**config.mk**
```make
export PLATFORM = asap7
export DESIGN_NAME = mem_port_arbiter
export DESIGN_NICKNAME = d
export VERILOG_FILES = /design/src/rtl/cpu_mem_pkg.sv /design/src/rtl/mem_arb_wdog.sv /design/src/rtl/mem_port_arbiter.sv
export SDC_FILE = /design/constraint.sdc
export NUM_CORES = 1
export LEC_CHECK = 0
export ABC_CLOCK_PERIOD_IN_PS = 295
export BUFFER_PORTS_ARGS = -buffer_cell BUFx2_ASAP7_75t_R
export CAP_MARGIN = 20
export CORE_MARGIN = 1
export CORE_UTILIZATION = 25
export CORNER = TC
export DETAILED_ROUTE_END_ITERATION = 6
export HOLD_SLACK_MARGIN = 8.0
export PLACE_DENSITY = 0.49
export SKIP_CTS_REPAIR_TIMING = 1
export SYNTH_ARGS = -nofsm -noshare
export SYNTH_HDL_FRONTEND = slang
export SYNTH_SLANG_ARGS = --single-unit
```
**constraint.sdc**
```tcl
# times in ps, capacitances in fF
create_clock -name clk -period 295 [get_ports clk]
set_input_delay 14.75 -clock clk [delete_from_list [all_inputs] [get_ports clk]]
set_output_delay 14.75 -clock clk [all_outputs]
set_load 1 [all_outputs]
```
**src/rtl/cpu_mem_pkg.sv**
```systemverilog
// rtl/cpu_mem_pkg.sv - shared types and constants for the CPU memory port arbiter
// Contents: arb_state_t arbiter state enum, AW/DW default widths, requester codes.
package cpu_mem_pkg;

  localparam int AW_DEF = 32;
  localparam int DW_DEF = 32;

  // Requester encoding used wherever a grant owner has to be named.
  localparam logic REQ_I = 1'b0;
  localparam logic REQ_D = 1'b1;

  // LOCK is only reachable when the SWP lock feature is compiled in.
  typedef enum logic [1:0] {
    IDLE   = 2'd0,
    BUSY_I = 2'd1,
    BUSY_D = 2'd2,
    LOCK   = 2'd3
  } arb_state_t;

endpackage

```
**src/rtl/mem_arb_wdog.sv**
```systemverilog
// rtl/mem_arb_wdog.sv - wait-state watchdog counter for the memory port arbiter
// Ports: clk, rst_n (async active-low), clr (restart count), en (count this edge),
//        timeout (high in the cycle whose edge would bring the count to TO_CYCLES).
// TO_CYCLES = 0 removes the counter and timeout never asserts.
module mem_arb_wdog #(
  parameter int TO_CYCLES = 15
) (
  input  logic clk,
  input  logic rst_n,
  input  logic clr,
  input  logic en,
  output logic timeout
);

  generate
    if (TO_CYCLES == 0) begin : g_off
      assign timeout = 1'b0;
    end else begin : g_on
      localparam int CW = (TO_CYCLES < 2) ? 1 : $clog2(TO_CYCLES + 1);
      logic [CW-1:0] cnt;

      always_ff @(posedge clk or negedge rst_n) begin
        if (!rst_n) begin
          cnt <= '0;
        end else if (clr) begin
          cnt <= '0;
        end else if (en) begin
          cnt <= cnt + CW'(1);
        end
      end

      // Flag one count early so the caller can act on the edge where it reaches TO_CYCLES.
      assign timeout = en && (cnt == CW'(TO_CYCLES - 1));
    end
  endgenerate

endmodule

```
**src/rtl/mem_port_arbiter.sv**
```systemverilog
// rtl/mem_port_arbiter.sv - shares one memory port between fetch (I) and data (D) requesters
// Ports: clk, rst_n (async active-low); i_req/i_addr -> i_ack/i_rdata;
//        d_req/d_we/d_addr/d_wdata[/d_lock] -> d_ack/d_rdata; bus_err on timeout;
//        mem_en/mem_we/mem_addr/mem_wdata -> memory, mem_rdata/mem_ready <- memory.
// Macro ARB_SWP_LOCK_EN adds d_lock and the LOCK state for back-to-back SWP accesses.
module mem_port_arbiter
  import cpu_mem_pkg::*;
#(
  parameter int AW         = AW_DEF,
  parameter int DW         = DW_DEF,
  parameter int STARVE_MAX = 4,
  parameter int TO_CYCLES  = 15
) (
  input  logic          clk,
  input  logic          rst_n,
  input  logic          i_req,
  input  logic [AW-1:0] i_addr,
  output logic          i_ack,
  output logic [DW-1:0] i_rdata,
  input  logic          d_req,
  input  logic          d_we,
  input  logic [AW-1:0] d_addr,
  input  logic [DW-1:0] d_wdata,
`ifdef ARB_SWP_LOCK_EN
  input  logic          d_lock,
`endif
  output logic          d_ack,
  output logic [DW-1:0] d_rdata,
  output logic          bus_err,
  output logic          mem_en,
  output logic          mem_we,
  output logic [AW-1:0] mem_addr,
  output logic [DW-1:0] mem_wdata,
  input  logic [DW-1:0] mem_rdata,
  input  logic          mem_ready
);

  arb_state_t state, state_nxt;
  logic       grant_i, grant_d;
  logic       i_vld, d_vld, busy, tmo;
  logic [3:0] starve_cnt, starve_nxt;

  logic          i_ack_nxt, d_ack_nxt, bus_err_nxt;
  logic [DW-1:0] i_rdata_nxt, d_rdata_nxt;
  logic          mem_en_nxt, mem_we_nxt;
  logic [AW-1:0] mem_addr_nxt;
  logic [DW-1:0] mem_wdata_nxt;

`ifdef ARB_SWP_LOCK_EN
  logic lock_q;  // the D access in flight was granted with d_lock set
`endif

  // A requester is ignored in its own ack cycle; its req is still the old one.
  assign i_vld = i_req && !i_ack;
  assign d_vld = d_req && !d_ack;
  assign busy  = (state == BUSY_I) || (state == BUSY_D);

  mem_arb_wdog #(.TO_CYCLES(TO_CYCLES)) u_wdog (
    .clk     (clk),
    .rst_n   (rst_n),
    .clr     (grant_i || grant_d),
    .en      (busy && !mem_ready),
    .timeout (tmo)
  );

  always_ff @(posedge clk or negedge rst_n) begin
    if (!rst_n) state <= IDLE;
    else        state <= state_nxt;
  end

  always_comb begin : next_state_comb
    state_nxt = state;
    grant_i   = 1'b0;
    grant_d   = 1'b0;
    case (state)
      IDLE: begin
        if (d_vld && !(i_vld && starve_cnt == 4'(STARVE_MAX))) begin
          grant_d   = 1'b1;
          state_nxt = BUSY_D;
        end else if (i_vld) begin
          grant_i   = 1'b1;
          state_nxt = BUSY_I;
        end
      end
      BUSY_I: if (mem_ready || tmo) state_nxt = IDLE;
      BUSY_D: begin
`ifdef ARB_SWP_LOCK_EN
        // A timeout never lands in LOCK, so it also drops the lock.
        if (mem_ready)  state_nxt = lock_q ? LOCK : IDLE;
        else if (tmo)   state_nxt = IDLE;
`else
        if (mem_ready || tmo) state_nxt = IDLE;
`endif
      end
`ifdef ARB_SWP_LOCK_EN
      LOCK: begin
        if (d_vld) begin
          grant_d   = 1'b1;
          state_nxt = BUSY_D;
        end else if (!d_req && !d_lock) begin
          state_nxt = IDLE;
        end
      end
`endif
      default: state_nxt = IDLE;
    endcase
  end

  always_comb begin : output_comb
    i_ack_nxt     = 1'b0;
    d_ack_nxt     = 1'b0;
    bus_err_nxt   = 1'b0;
    i_rdata_nxt   = i_rdata;
    d_rdata_nxt   = d_rdata;
    mem_en_nxt    = mem_en;
    mem_we_nxt    = mem_we;
    mem_addr_nxt  = mem_addr;
    mem_wdata_nxt = mem_wdata;
    starve_nxt    = starve_cnt;

    if (grant_i || grant_d) begin
      mem_en_nxt    = 1'b1;
      mem_we_nxt    = grant_d && d_we;
      mem_addr_nxt  = grant_d ? d_addr : i_addr;
      mem_wdata_nxt = grant_d ? d_wdata : '0;
    end

    // mem_ready takes priority over a timeout landing on the same edge.
    if (busy && (mem_ready || tmo)) begin
      mem_en_nxt  = 1'b0;
      bus_err_nxt = !mem_ready;
      if (state == BUSY_I) begin
        i_ack_nxt   = 1'b1;
        i_rdata_nxt = mem_ready ? mem_rdata : '0;
      end else begin
        d_ack_nxt   = 1'b1;
        d_rdata_nxt = mem_ready ? mem_rdata : '0;
      end
    end

    // Starvation tracking only moves in IDLE; it is frozen while busy or locked.
    if (state == IDLE) begin
      if (!i_req || grant_i)
        starve_nxt = '0;
      else if (grant_d && i_vld && starve_cnt != 4'(STARVE_MAX))
        starve_nxt = starve_cnt + 4'd1;
    end
  end

  always_ff @(posedge clk or negedge rst_n) begin
    if (!rst_n) begin
      i_ack      <= 1'b0;
      d_ack      <= 1'b0;
      bus_err    <= 1'b0;
      i_rdata    <= '0;
      d_rdata    <= '0;
      mem_en     <= 1'b0;
      mem_we     <= 1'b0;
      mem_addr   <= '0;
      mem_wdata  <= '0;
      starve_cnt <= '0;
    end else begin
      i_ack      <= i_ack_nxt;
      d_ack      <= d_ack_nxt;
      bus_err    <= bus_err_nxt;
      i_rdata    <= i_rdata_nxt;
      d_rdata    <= d_rdata_nxt;
      mem_en     <= mem_en_nxt;
      mem_we     <= mem_we_nxt;
      mem_addr   <= mem_addr_nxt;
      mem_wdata  <= mem_wdata_nxt;
      starve_cnt <= starve_nxt;
    end
  end

`ifdef ARB_SWP_LOCK_EN
  always_ff @(posedge clk or negedge rst_n) begin
    if (!rst_n)       lock_q <= 1'b0;
    else if (grant_d) lock_q <= d_lock;
  end
`endif

endmodule

```
**asap7_excerpts/config.mk**
```make
# Some lines of asap7/config.mk
# The design's config.mk overrides what is set with ?=.
export DONT_USE_CELLS          = *x1p*_ASAP7* *xp*_ASAP7*
export DONT_USE_CELLS          += SDF* ICG*
export IO_PLACER_H             ?= M4
export IO_PLACER_V             ?= M5
export MIN_ROUTING_LAYER       ?= M2
export MIN_CLK_ROUTING_LAYER   ?= M4
export MAX_ROUTING_LAYER       ?= M7
```
**asap7_excerpts/tech.lef**
```lef
# Some lines of asap7/lef/asap7_tech_1x_201209.lef
LAYER M2
  TYPE ROUTING ;
  DIRECTION HORIZONTAL ;
  WIDTH 0.018 ;
  PITCH 0.045 0.036 ;
END M2
LAYER M3
  TYPE ROUTING ;
  DIRECTION VERTICAL ;
  PITCH 0.036 ;
  WIDTH 0.018 ;
END M3
LAYER M4
  TYPE ROUTING ;
  DIRECTION HORIZONTAL ;
  PITCH 0.048 ;
  WIDTH 0.024 ;
END M4
LAYER M5
  TYPE ROUTING ;
  DIRECTION VERTICAL ;
  PITCH 0.048 ;
  WIDTH 0.024 ;
END M5
LAYER M6
  TYPE ROUTING ;
  DIRECTION HORIZONTAL ;
  PITCH 0.064 ;
  WIDTH 0.032 ;
END M6
LAYER M7
  TYPE ROUTING ;
  DIRECTION VERTICAL ;
  PITCH 0.064 ;
  WIDTH 0.032 ;
  TYPE ROUTING ;
  DIRECTION VERTICAL ;
END M7
# Some lines of asap7/lef/asap7sc7p5t_28_R_1x_220121a.lef
SITE asap7sc7p5t
  CLASS CORE ;
  SIZE 0.054 BY 0.270 ;
END asap7sc7p5t
```
**asap7_excerpts/setRC.tcl**
```tcl
# Some lines of asap7/setRC.tcl
# kohm/um and fF/um, for estimates until the routed wires are extracted.
set_layer_rc -layer M2 -resistance 4.62311E-02 -capacitance 1.84542E-01
set_layer_rc -layer M3 -resistance 3.63251E-02 -capacitance 1.53955E-01
set_layer_rc -layer M4 -resistance 2.03083E-02 -capacitance 1.89434E-01
set_layer_rc -layer M5 -resistance 1.93005E-02 -capacitance 1.71593E-01
set_layer_rc -layer M6 -resistance 1.18619E-02 -capacitance 1.76146E-01
set_layer_rc -layer M7 -resistance 1.25311E-02 -capacitance 1.47030E-01
set_wire_rc -signal -resistance 3.23151E-02 -capacitance 1.73323E-01
set_wire_rc -clock -resistance 5.13971E-02 -capacitance 1.44549E-01
```
**asap7_excerpts/cells.lib**
```liberty
/* Excerpt of the cell library that the flow read, with its values unchanged. Cells: for some kinds
   of gate, the type with the most instances after synthesis of the first run. It also covers part
   of the worst setup path after synthesis of the first run. Some of that path's arcs have their
   delay table, in full. Where several tables fit an arc's edges, the slowest sets its delay; tables
   that set no delay on this path are left out. Further tables are examples, with their first few
   index points only. All files have the units and conditions of the first. Other cells, attributes
   and tables are omitted. */
/* asap7/lib/NLDM/asap7sc7p5t_AO_RVT_TT_nldm_211120.lib.gz */
library (asap7sc7p5t_AO_RVT_TT_nldm_211120) {
  delay_model : table_lookup;
  capacitive_load_unit (1,ff);
  leakage_power_unit : "1pW";
  time_unit : "1ps";
  voltage_unit : "1V";
  input_threshold_pct_fall : 50;
  input_threshold_pct_rise : 50;
  nom_temperature : 25;
  nom_voltage : 0.7;
  output_threshold_pct_fall : 50;
  output_threshold_pct_rise : 50;
  slew_lower_threshold_pct_fall : 10;
  slew_lower_threshold_pct_rise : 10;
  slew_upper_threshold_pct_fall : 90;
  slew_upper_threshold_pct_rise : 90;
  operating_conditions (PVT_0P7V_25C) {
    process : 1;
    temperature : 25;
    voltage : 0.7;
  }
  lu_table_template (delay_template_7x7_x1) {
    variable_1 : input_net_transition;
    variable_2 : total_output_net_capacitance;
  }
  power_lut_template (power_template_7x7_x1) {
    variable_1 : input_transition_time;
    variable_2 : total_output_net_capacitance;
  }
  cell (AO32x1_ASAP7_75t_R) {
    area : 0.11664;
    leakage_power () {
      value : 118.948;
    }
    pin (Y) {
      direction : output;
      function : "(A1 * A2 * A3) + (B1 * B2)";
      internal_power () {
        related_pin : "B2";
        when : "(!A1 * !A2 * !A3 * B1)";
        rise_power (power_template_7x7_x1) {
          index_1 ("5, 10");
          index_2 ("0.72, 1.44, 2.88");
          values ( \
            "0.102733, 0.106459, 0.110298", \
            "0.100209, 0.103892, 0.107828" \
          );
        }
      }
    }
    pin (A1) {
      direction : input;
      capacitance : 0.502399;
      rise_capacitance : 0.498511;
      fall_capacitance : 0.502399;
    }
    pin (A2) {
      direction : input;
      capacitance : 0.416872;
      rise_capacitance : 0.416872;
      fall_capacitance : 0.413182;
    }
    pin (A3) {
      direction : input;
      capacitance : 0.465327;
      rise_capacitance : 0.465327;
      fall_capacitance : 0.461051;
    }
    pin (B1) {
      direction : input;
      capacitance : 0.443051;
      rise_capacitance : 0.443051;
      fall_capacitance : 0.443037;
    }
    pin (B2) {
      direction : input;
      capacitance : 0.401133;
      rise_capacitance : 0.401133;
      fall_capacitance : 0.395474;
    }
  }
  cell (AOI221x1_ASAP7_75t_R) {
    area : 0.20412;
    pin (Y) {
      direction : output;
      function : "(!A1 * !B1 * !C) + (!A1 * !B2 * !C) + (!A2 * !B1 * !C) + (!A2 * !B2 * !C)";
      timing () {
        related_pin : "C";
        timing_sense : negative_unate;
        timing_type : combinational;
        when : "(A1 * !A2 * B1 * !B2)";
        cell_rise (delay_template_7x7_x1) {
          index_1 ("5, 10, 20, 40, 80, 160, 320");
          index_2 ("0.72, 1.44, 2.88, 5.76, 11.52, 23.04, 46.08");
          values ( \
            "12.5464, 16.8114, 25.219, 41.8632, 75.1432, 141.64, 274.608", \
            "13.8615, 18.1556, 26.5795, 43.2508, 76.5586, 142.99, 275.928", \
            "16.8698, 21.1048, 29.4143, 46.2969, 79.5048, 145.958, 278.784", \
            "21.4078, 26.682, 35.8034, 52.5599, 85.8069, 152.369, 285.122", \
            "27.1031, 34.0933, 46.0855, 64.9328, 98.0815, 164.162, 297.181", \
            "34.0366, 43.3223, 59.2175, 83.7297, 123, 188.711, 322.268", \
            "41.8675, 54.2952, 75.1662, 108.242, 159.337, 238.98, 371.789" \
          );
        }
      }
    }
    pin (A1) {
      direction : input;
      capacitance : 0.882277;
      rise_capacitance : 0.86557;
      fall_capacitance : 0.882277;
    }
    pin (A2) {
      direction : input;
      capacitance : 0.835462;
      rise_capacitance : 0.826787;
      fall_capacitance : 0.835462;
    }
    pin (B1) {
      direction : input;
      capacitance : 0.88196;
      rise_capacitance : 0.869518;
      fall_capacitance : 0.88196;
    }
    pin (B2) {
      direction : input;
      capacitance : 0.841105;
      rise_capacitance : 0.8349;
      fall_capacitance : 0.841105;
    }
    pin (C) {
      direction : input;
      capacitance : 0.869254;
      rise_capacitance : 0.869254;
      fall_capacitance : 0.868518;
    }
  }
}
/* asap7/lib/NLDM/asap7sc7p5t_INVBUF_RVT_TT_nldm_220122.lib.gz */
library (asap7sc7p5t_INVBUF_RVT_TT_nldm_211120) {
  lu_table_template (delay_template_7x7_x1) {
    variable_1 : input_net_transition;
    variable_2 : total_output_net_capacitance;
  }
  cell (BUFx2_ASAP7_75t_R) {
    area : 0.0729;
    leakage_power () {
      value : 136.426;
    }
    pin (Y) {
      direction : output;
      function : "A";
    }
    pin (A) {
      direction : input;
      capacitance : 0.534279;
      rise_capacitance : 0.534279;
      fall_capacitance : 0.53423;
    }
  }
  cell (BUFx6f_ASAP7_75t_R) {
    area : 0.1458;
    pin (Y) {
      direction : output;
      function : "A";
      timing () {
        related_pin : "A";
        timing_sense : positive_unate;
        timing_type : combinational;
        cell_fall (delay_template_7x7_x1) {
          index_1 ("5, 10, 20, 40, 80, 160, 320");
          index_2 ("2.88, 5.76, 11.52, 23.04, 46.08, 92.16, 184.32");
          values ( \
            "15.8558, 18.1043, 21.8641, 28.5753, 41.4033, 66.7055, 117.228", \
            "17.6858, 19.9362, 23.7036, 30.4251, 43.2495, 68.5685, 119.083", \
            "21.2604, 23.4789, 27.2467, 33.9522, 46.7578, 72.028, 122.543", \
            "27.2737, 29.6023, 33.501, 40.2615, 53.0502, 78.4474, 128.971", \
            "35.5785, 38.1133, 42.1747, 49.1103, 61.9839, 87.2891, 137.748", \
            "46.8189, 49.6562, 54.0969, 61.3466, 74.2953, 99.6163, 150.213", \
            "62.2754, 65.5446, 70.569, 78.3292, 91.6669, 116.761, 167" \
          );
        }
      }
    }
    pin (A) {
      direction : input;
      capacitance : 1.20287;
      rise_capacitance : 1.20169;
      fall_capacitance : 1.20287;
    }
  }
  cell (INVx1_ASAP7_75t_R) {
    area : 0.04374;
    leakage_power () {
      value : 51.1588;
    }
    pin (Y) {
      direction : output;
      function : "!A";
    }
    pin (A) {
      direction : input;
      capacitance : 0.619928;
      rise_capacitance : 0.619928;
      fall_capacitance : 0.619647;
    }
  }
}
/* asap7/lib/NLDM/asap7sc7p5t_SEQ_RVT_TT_nldm_220123.lib */
library (asap7sc7p5t_SEQ_RVT_TT_nldm_220123) {
  power_lut_template (passive_power_template_7x1) {
    variable_1 : input_transition_time;
  }
  cell (DFFASRHQNx1_ASAP7_75t_R) {
    area : 0.37908;
    leakage_power () {
      value : 288.555;
    }
    pin (QN) {
      direction : output;
      function : "IQN";
    }
    pin (CLK) {
      direction : input;
      capacitance : 0.462899;
      rise_capacitance : 0.462899;
      fall_capacitance : 0.461096;
      internal_power () {
        when : "(!D * !RESETN * !SETN * !QN)";
        rise_power (passive_power_template_7x1) {
          index_1 ("5, 10");
          values ( \
            "0.267014, 0.264108" \
          );
        }
      }
    }
    pin (D) {
      direction : input;
      capacitance : 0.561679;
      rise_capacitance : 0.561679;
      fall_capacitance : 0.558755;
    }
    pin (RESETN) {
      direction : input;
      capacitance : 0.73979;
      rise_capacitance : 0.73979;
      fall_capacitance : 0.737324;
    }
    pin (SETN) {
      direction : input;
      capacitance : 1.07945;
      rise_capacitance : 1.07724;
      fall_capacitance : 1.07945;
    }
    ff (IQN,IQNN) {
      clear : "!SETN";
      clocked_on : "CLK";
      next_state : "!D";
      preset : "!RESETN";
    }
  }
}
/* asap7/lib/NLDM/asap7sc7p5t_SIMPLE_RVT_TT_nldm_211120.lib.gz */
library (asap7sc7p5t_SIMPLE_RVT_TT_nldm_211120) {
  cell (NOR2x1_ASAP7_75t_R) {
    area : 0.08748;
    leakage_power () {
      value : 82.0628;
    }
    pin (Y) {
      direction : output;
      function : "(!A * !B)";
    }
    pin (A) {
      direction : input;
      capacitance : 1.00136;
      rise_capacitance : 0.963743;
      fall_capacitance : 1.00136;
    }
    pin (B) {
      direction : input;
      capacitance : 1.01718;
      rise_capacitance : 1.01718;
      fall_capacitance : 1.01471;
    }
  }
}
```
======== Cells and area after synthesis of the first run, for the excerpt's cell types ========
cells by type
  cell              number  area of all instances (um^2)
  INVx1             176     7.698
  DFFASRHQNx1       143     54.208
  AO32x1            97      11.314
  BUFx2             40      2.916
  NOR2x1            34      2.974
  AOI221x1          32      6.532
  BUFx6f            5       0.729
  other types (21)  88      9.331
  all cells         615     95.703

======== Slew, load and delay along the worst setup path after synthesis of the first run ========
No wires, ideal clock.
start of the path
  kind .................................... reg-to-reg
  launch clock arrival .................... 0.0 ps
arc by arc
  cell         timing arc  edge in and out  input slew (ps)  fanout  load (fF)  arc delay (ps)  output arrival (ps)
  DFFASRHQNx1  CLK to QN   rise to rise     0.0              4       4.59       71.6            71.6
  NAND2x2      B to Y      rise to fall     53.5             2       1.63       14.7            86.3
  OR4x2        D to Y      fall to fall     17.6             4       4.12       55.8            142.1
  BUFx6f       A to Y      fall to fall     26.9             10      6.34       26.0            168.1
  BUFx6f       A to Y      fall to fall     12.3             10      5.03       20.2            188.3
  AND4x1       B to Y      fall to fall     10.4             1       0.87       17.3            205.6
  AOI221x1     C to Y      fall to rise     9.7              1       0.56       12.8            218.5
at the end point
  arrival time ............................ 218.5 ps
  data required time ...................... 267.0 ps
  path slack .............................. 48.6 ps

==> summary.txt, run 1 <==
Run status
  • Failing checks: negative hold slack
  • Status: finished with violations

Logic synthesis
  • Gate count after technology mapping: 615
  • Syn Area/Cell: 0.156 µm²
  • Sequential share of the synthesized area: 56.6%
  • Xor and xnor fraction of the mapped netlist area: less than 1%
  • Complex-gate fraction of the synthesized area: 21.0%
  • Area share of the largest cell type after synthesis: 56.6%
  • Post-synthesis register bit count: 143
  • Largest family of logic cells by synthesized area: compound AO/OA/AOI/OAI gates
  • Synthesized area: 95.7 µm²
  • Post-synth ARST share: between 90% and 100%
  • Netlist cell types: 28
  • Adder-cell share of the synthesized area: 0%
  • Synth top area cells: DFFASRHQNx1, AO32x1, INVx1, AOI221x1, AND4x1
  • Post-synthesis simple-gate area fraction: 9.13%
  • Total of warnings raised by yosys: 1
  • Main flop type after synthesis: DFFASRHQNx1
  • Cell taking the most area after synthesis: DFFASRHQNx1

Timing
  • Worst hold slack: -49.3 ps
  • Unrepaired setup endpoints after global routing: no
  • Part of the cycle the worst path needs: 94.4%
  • Clk_skew: 5.21 ps
  • Fmax: 3590 MHz
  • Worst Max-Slew Pin Slew: 163 ps
  • Sum of negative setup slack: 0 ps
  • Relative slew margins: 48.9%
  • Final Max Tran Viols: 0
  • Fin. Hold Viols: 111
  • Final setup viols: 0
  • Post-layout min period: 278 ps

Critical path
  • Critical setup path kind: register to register
  • Worst path arrival time: 345 ps
  • RR Startpoint: state[1]
  • Reg2reg end: mem_wdata[31]
  • Worst-path maximum fanout: 40
  • Reg2reg path depth: 5
  • Worst Setup EP: mem_wdata[31]
  • Worst Setup End Kind: register
  • R2R Setup Slk: 17 ps
  • Type of origin of the critical path: register
  • CP Launch Point: state[1]
  • CP required: 361 ps

GRT
  • Pin count of the biggest net entering global routing: 58
  • Total gr overflow: 0
  • GRT Util Overall: 7.11%
  • Global-route wire length before repair: 4080 µm
  • Vias in the first global route: 7181

Routing
  • ANT nets after route: 0
  • Via count: 8884
  • M4 WL: 426 µm
  • DR DRC count: 0
  • Detail Route M3 WL: 1270 µm
  • Initial DRC count: 172
  • Via-per-instance ratio: between 6 and 7
  • Wirelength, routed: 2920 µm
  • Drt wl/cell: 2.08 µm
  • Length of routed wiring on M2: 1110 µm
  • 1st-pass router iterations: 4

Floorplan
  • Initial Utilization: between 20% and 30%
  • Die width: 21.6 µm
  • Die ar.: 465 µm²
  • DIE HEIGHT: 21.6 µm
  • Core ar.: 379 µm²
  • Row count: 72
  • IO Count: 267

Place
  • Hpwl dp: 1930 µm
  • Routability cong.: ~0.56
  • DP Area: about 120 µm²
  • Port Buffers: about 270

Worst hold path
  • Worst Hold Class: primary input to asynchronous set/reset pin

Power and ir drop
  • VDD IR max: 5700 µV
  • P_leak: 0.0961 µW
  • Pwr dens: 20600 nW/µm²

Clocking
  • CTS H-Tree Depth: 4
  • CTS tree: built
  • CTS Buf Count: 17
  • CTS Sinks: between 100 and 150
  • Longest Clk Path Bufs: 2
  • Clock Latency Late Sink: 86 ps
  • CTS clk-pin slew, worst paths: 16 ps
  • Root buffer cell: BUFx4

Layout
  • Area grow syn2layout: 53.1%
  • Layout cell share with drive strength beyond 1: 46.1%
  • # fillers: around 1900
  • ANT cells: 0
  • Nets@finish: roughly 1400
  • Fin area: 147 µm²

Run
  • Max Cap Viol: 0
[per-layer routing]
layer  vias up  share of wire [%]  global-route usage [%]
M7           -                  0                       0
M5           0                3.9                    2.61
M3         692                 44                    11.7
M4         127                 15                    4.78
M1        3244                  -                       -
M2        4821                 38                    16.5
M6           0                  0                       0
[report_power, final]
part | total, µW | switching [µW] | internal [µW]
Clock | 574 | 234 | 340
Combinational | 1390 | 699 | 689
Sequential | 1050 | 119 | 935
[cell usage after synthesis, types with 2 or more instances]
master	number
DFFASRHQNx1	143
AND3x1	5
INVx1	176
AO32x1	97
AOI221x1	32
XNOR2x2	3
BUFx2	40
BUFx6f	5
OR3x1	3
AOI21x1	2
NAND2x2	2
BUFx3	7
AO21x1	2
OAI21x1	5
OA22x2	2
OA211x2	4
AND2x2	6
AND2x4	2
NAND2x1	4
NOR2x1	34
OA21x2	3
AND4x1	32
[worst max-delay path: stages (launching register included)]
cell and delay (ps):
DFFASRHQNx1 82, AND2x4 36, OAI21x1 14, BUFx6f 35
AO32x1 44, BUFx2 19
[registers in the layout, indices dropped and copies added (netlist names)]
signal,cells
bus_err,1
d_ack,1
d_rdata,32
i_ack,1
i_rdata,32
mem_addr,32
mem_en,1
mem_wdata,32
mem_we,1
starve_cnt,4
state,2
u_wdog.g_on.cnt,4
[worst min path at each step]
stage,startpoint,cells past startpoint,endpoint
after detailed placement,d_wdata[20],2,mem_wdata[20]
after CTS,d_wdata[2],2,mem_wdata[2]
after global placement,d_wdata[30],2,mem_wdata[30]
after floorplan,rst_n,0,bus_err
after global routing,rst_n,1,mem_addr[25]
final,rst_n,1,mem_addr[30]
[placed cells by master (no fill, tap or decap), drive strengths merged]
cell	count
OR4	2
AND4	32
XNOR2	3
NAND2	6
AO21	2
XOR2	1
TIEHI	143
AND2	8
OA21	3
OR3	3
BUF	551
DFFASRHQN	143
OA22	2
OA31	1
AOI21	2
INV	182
OA211	4
AO32	97
AND3	5
OR5	1
NOR2	34
OAI21	5
AOI221	32
[stage by stage]
step                hold WS, ps  power [µW]  utilization, %  cells  worst slack, ps
floorplan                 -6.41        1840               -    757             48.6
global placement           41.5        2270            32.7   1139             33.1
detailed placement         41.8        2280            32.7   1139             32.1
CTS                       -56.3        2860            34.1   1171             31.7
global route              -54.2        3150            38.7   1406             10.0
finish                    -49.3        3020            38.7   1406             16.6
[layout make-up]
cell class / instances / area [µm²] / share of cell area [%]
sequential: 143 / 54.2 / 37.0
inverter: 176 / 7.70 / 5.25
clock buffer: 26 / 4.83 / 3.29
tap: 144 / 4.20 / 2.87
timing repair buffer: 525 / 39.3 / 26.8
tie: 143 / 6.25 / 4.27
clock inverter: 6 / 0.525 / 0.358
multi-input combinational: 243 / 29.5 / 20.1
[logic make-up after synthesis]
kind of cell,count (synthesis)
compound gates,148
simple gates,91
other cells,1
xor+xnor,4
flops,143
buf+inv,228
No activity file was read; power rests on OpenSTA's default activity.
==> run 2, diff against run 1 <==
--- a/config.mk
+++ b/config.mk
@@ -8,12 +8,14 @@
 export ABC_CLOCK_PERIOD_IN_PS = 295
 export BUFFER_PORTS_ARGS = -buffer_cell BUFx2_ASAP7_75t_R
 export CAP_MARGIN = 20
+export CELL_PAD_IN_SITES_DETAIL_PLACEMENT = 1
+export CELL_PAD_IN_SITES_GLOBAL_PLACEMENT = 1
 export CORE_MARGIN = 1
 export CORE_UTILIZATION = 25
 export CORNER = TC
 export DETAILED_ROUTE_END_ITERATION = 6
 export HOLD_SLACK_MARGIN = 8.0
-export PLACE_DENSITY = 0.49
+export PLACE_DENSITY = 0.58
 export SKIP_CTS_REPAIR_TIMING = 1
 export SYNTH_ARGS = -nofsm -noshare
 export SYNTH_HDL_FRONTEND = slang
==> summary.txt, run 2 (synthesized netlist as in run 1, its figures left out) <==
Floorplan
  • Core ar.: between 300 and 400 µm²
  • Row count: 72
  • Die ar.: 465 µm²
  • IO Count: around 270
  • Initial Utilization: between 20% and 30%
  • Die width: 21.6 µm
  • DIE HEIGHT: 21.6 µm

GRT
  • Vias in the first global route: 7414
  • Total gr overflow: 0
  • GRT Util Overall: 7.27%
  • Global-route wire length before repair: 4160 µm
  • Pin count of the biggest net entering global routing: 56

Timing
  • Clk_skew: 6.20 ps
  • Part of the cycle the worst path needs: 95.3%
  • Fin. Hold Viols: 72
  • Final Max Tran Viols: 0
  • Unrepaired setup endpoints after global routing: no
  • Final setup viols: 0
  • Post-layout min period: 281 ps
  • Relative slew margins: between 60% and 70%
  • Worst hold slack: -45.1 ps
  • Fmax: around 3600 MHz
  • Worst Max-Slew Pin Slew: between 100 and 150 ps
  • Sum of negative setup slack: 0 ps

Critical path
  • Worst-path maximum fanout: 29
  • Reg2reg path depth: 5
  • Worst path arrival time: about 350 ps
  • RR Startpoint: state[0]
  • R2R Setup Slk: 14 ps
  • Critical setup path kind: register to register
  • CP required: 361 ps
  • Type of origin of the critical path: register
  • Worst Setup End Kind: register
  • Reg2reg end: mem_wdata[2]

Worst hold path
  • Worst hold endpoint: i_rdata[18]
  • Worst Hold Class: primary input to register
  • Hold Crit Depth: 2
  • HP Start: mem_rdata[18]

Clocking
  • Root buffer cell: BUFx4
  • CTS tree: built
  • Clock Latency Late Sink: 86 ps
  • Longest Clk Path Bufs: 2
  • CTS H-Tree Depth: 4
  • CTS Buf Count: 17
  • CTS Sinks: 143
  • CTS clk-pin slew, worst paths: 16 ps

Power and ir drop
  • Pwr dens: 20300 nW/µm²
  • Sw Ratio: between 30% and 40%
  • Sequential Power Share: a little over a third
  • VDD IR max: around 5300 µV
  • P_leak: 0.0948 µW
  • Clock group share of total power: 18.8%
  • Switch Pwr: 1050 µW
  • Power share of the combinational group: 45.6%
  • Internal: roughly 1900 µW

Layout
  • Multi-input logic area: between 20 and 30 µm²
  • Nets@finish: 1379
  • # fillers: 2385
  • Most common cell after layout, fill and taps aside: BUFx2
  • Area grow syn2layout: 52.4%
  • Commonest non-fill, non-tap cells in the layout: BUFx2, INVx1, DFFASRHQNx1, TIEHIx1, AO32x1
  • Layout cell share with drive strength beyond 1: 45.9%
  • ANT cells: 0
  • FF/Latch Area: about 54 µm²
  • Fin area: 146 µm²

Routing
  • DR DRC count: 0
  • Length of routed wiring on M2: 1050 µm
  • 1st-pass router iterations: 4
  • Max Used Layer: M5
  • Drt wl/cell: 2.22 µm
  • Wirelength, routed: about 3100 µm
  • ANT nets after route: 0
  • Via-per-instance ratio: approximately 6.3
  • M4 WL: 269 µm
  • Initial DRC count: 190
  • Detail Route M3 WL: 1570 µm
  • Via count: 8868

Run
  • Max Cap Viol: 0

Place
  • Port Buffers: 266
  • DP Area: 124 µm²
  • Routability cong.: approximately 0.56
  • Hpwl dp: 2040 µm

Run status
  • Failing checks: negative hold slack
  • Status: finished with violations
[run 2: changes by cell type in the layout (fill, tap and decap cells not counted), sizes merged]
cell / previous run / this run
BUF: 551 / 545
INV: 182 / 183
[run 2: cell type report]
type	instances	area share (%)
tap	144	2.88
timing repair buffer	521	26.6
inverter	176	5.28
tie	143	4.29
sequential	143	37.2
clock inverter	7	0.410
clock buffer	24	3.12
multi-input combinational	243	20.2
[run 2: layer usage]
layer / vias up / track usage [%]
M1: 3235 / -
M4: 221 / 2.66
M7: - / 0
M2: 4832 / 15.2
M6: 0 / 0
M5: 0 / 3.88
M3: 580 / 14.2
[run 2: how the worst max path moves through the flow]
| stage | start | endpoint | cells after the start |
|---|---|---|---|
| floorplan | starve_cnt[1] | mem_addr[25] | 6 |
| global placement | starve_cnt[1] | mem_addr[5] | 5 |
| detailed placement | starve_cnt[1] | mem_addr[9] | 5 |
| CTS | starve_cnt[1] | mem_addr[8] | 5 |
| global route | state[0] | mem_wdata[2] | 5 |
| finish | state[0] | mem_wdata[2] | 5 |
[run 2: power groups by stage]
stage / registers (µW) / clock network, µW / logic [µW]
3_5_place_dp: 1070 / 0 / 1210
2_1_floorplan: 1050 / 0 / 786
6_report: 1060 / 556 / 1350
5_1_grt: 1070 / 585 / 1430
4_1_cts: 1050 / 568 / 1210
3_3_place_gp: 1070 / 0 / 1200
[run 2: worst max-delay path, cell delays in order, from the launching register on]
cell and delay [ps]:
DFFASRHQNx1 79, AND2x4 32, AND2x4 37, BUFx3 51
AO32x1 31, BUFx2 19
[run 2: metrics by stage]
| stage | hold slack (ps) | worst slack [ps] | std cells | util (%) | power [µW] |
|---|---|---|---|---|---|
| after floorplan | -6.41 | 48.6 | 757 | - | 1840 |
| final | -45.1 | 14.0 | 1401 | 38.5 | 2960 |
| after global placement | 34.1 | 32.5 | 1135 | 32.6 | 2270 |
| after detailed placement | 33.6 | 29.8 | 1135 | 32.6 | 2270 |
| after global routing | -51.0 | 3.47 | 1401 | 38.5 | 3090 |
| after CTS | -61.9 | 29.9 | 1166 | 34.0 | 2830 |
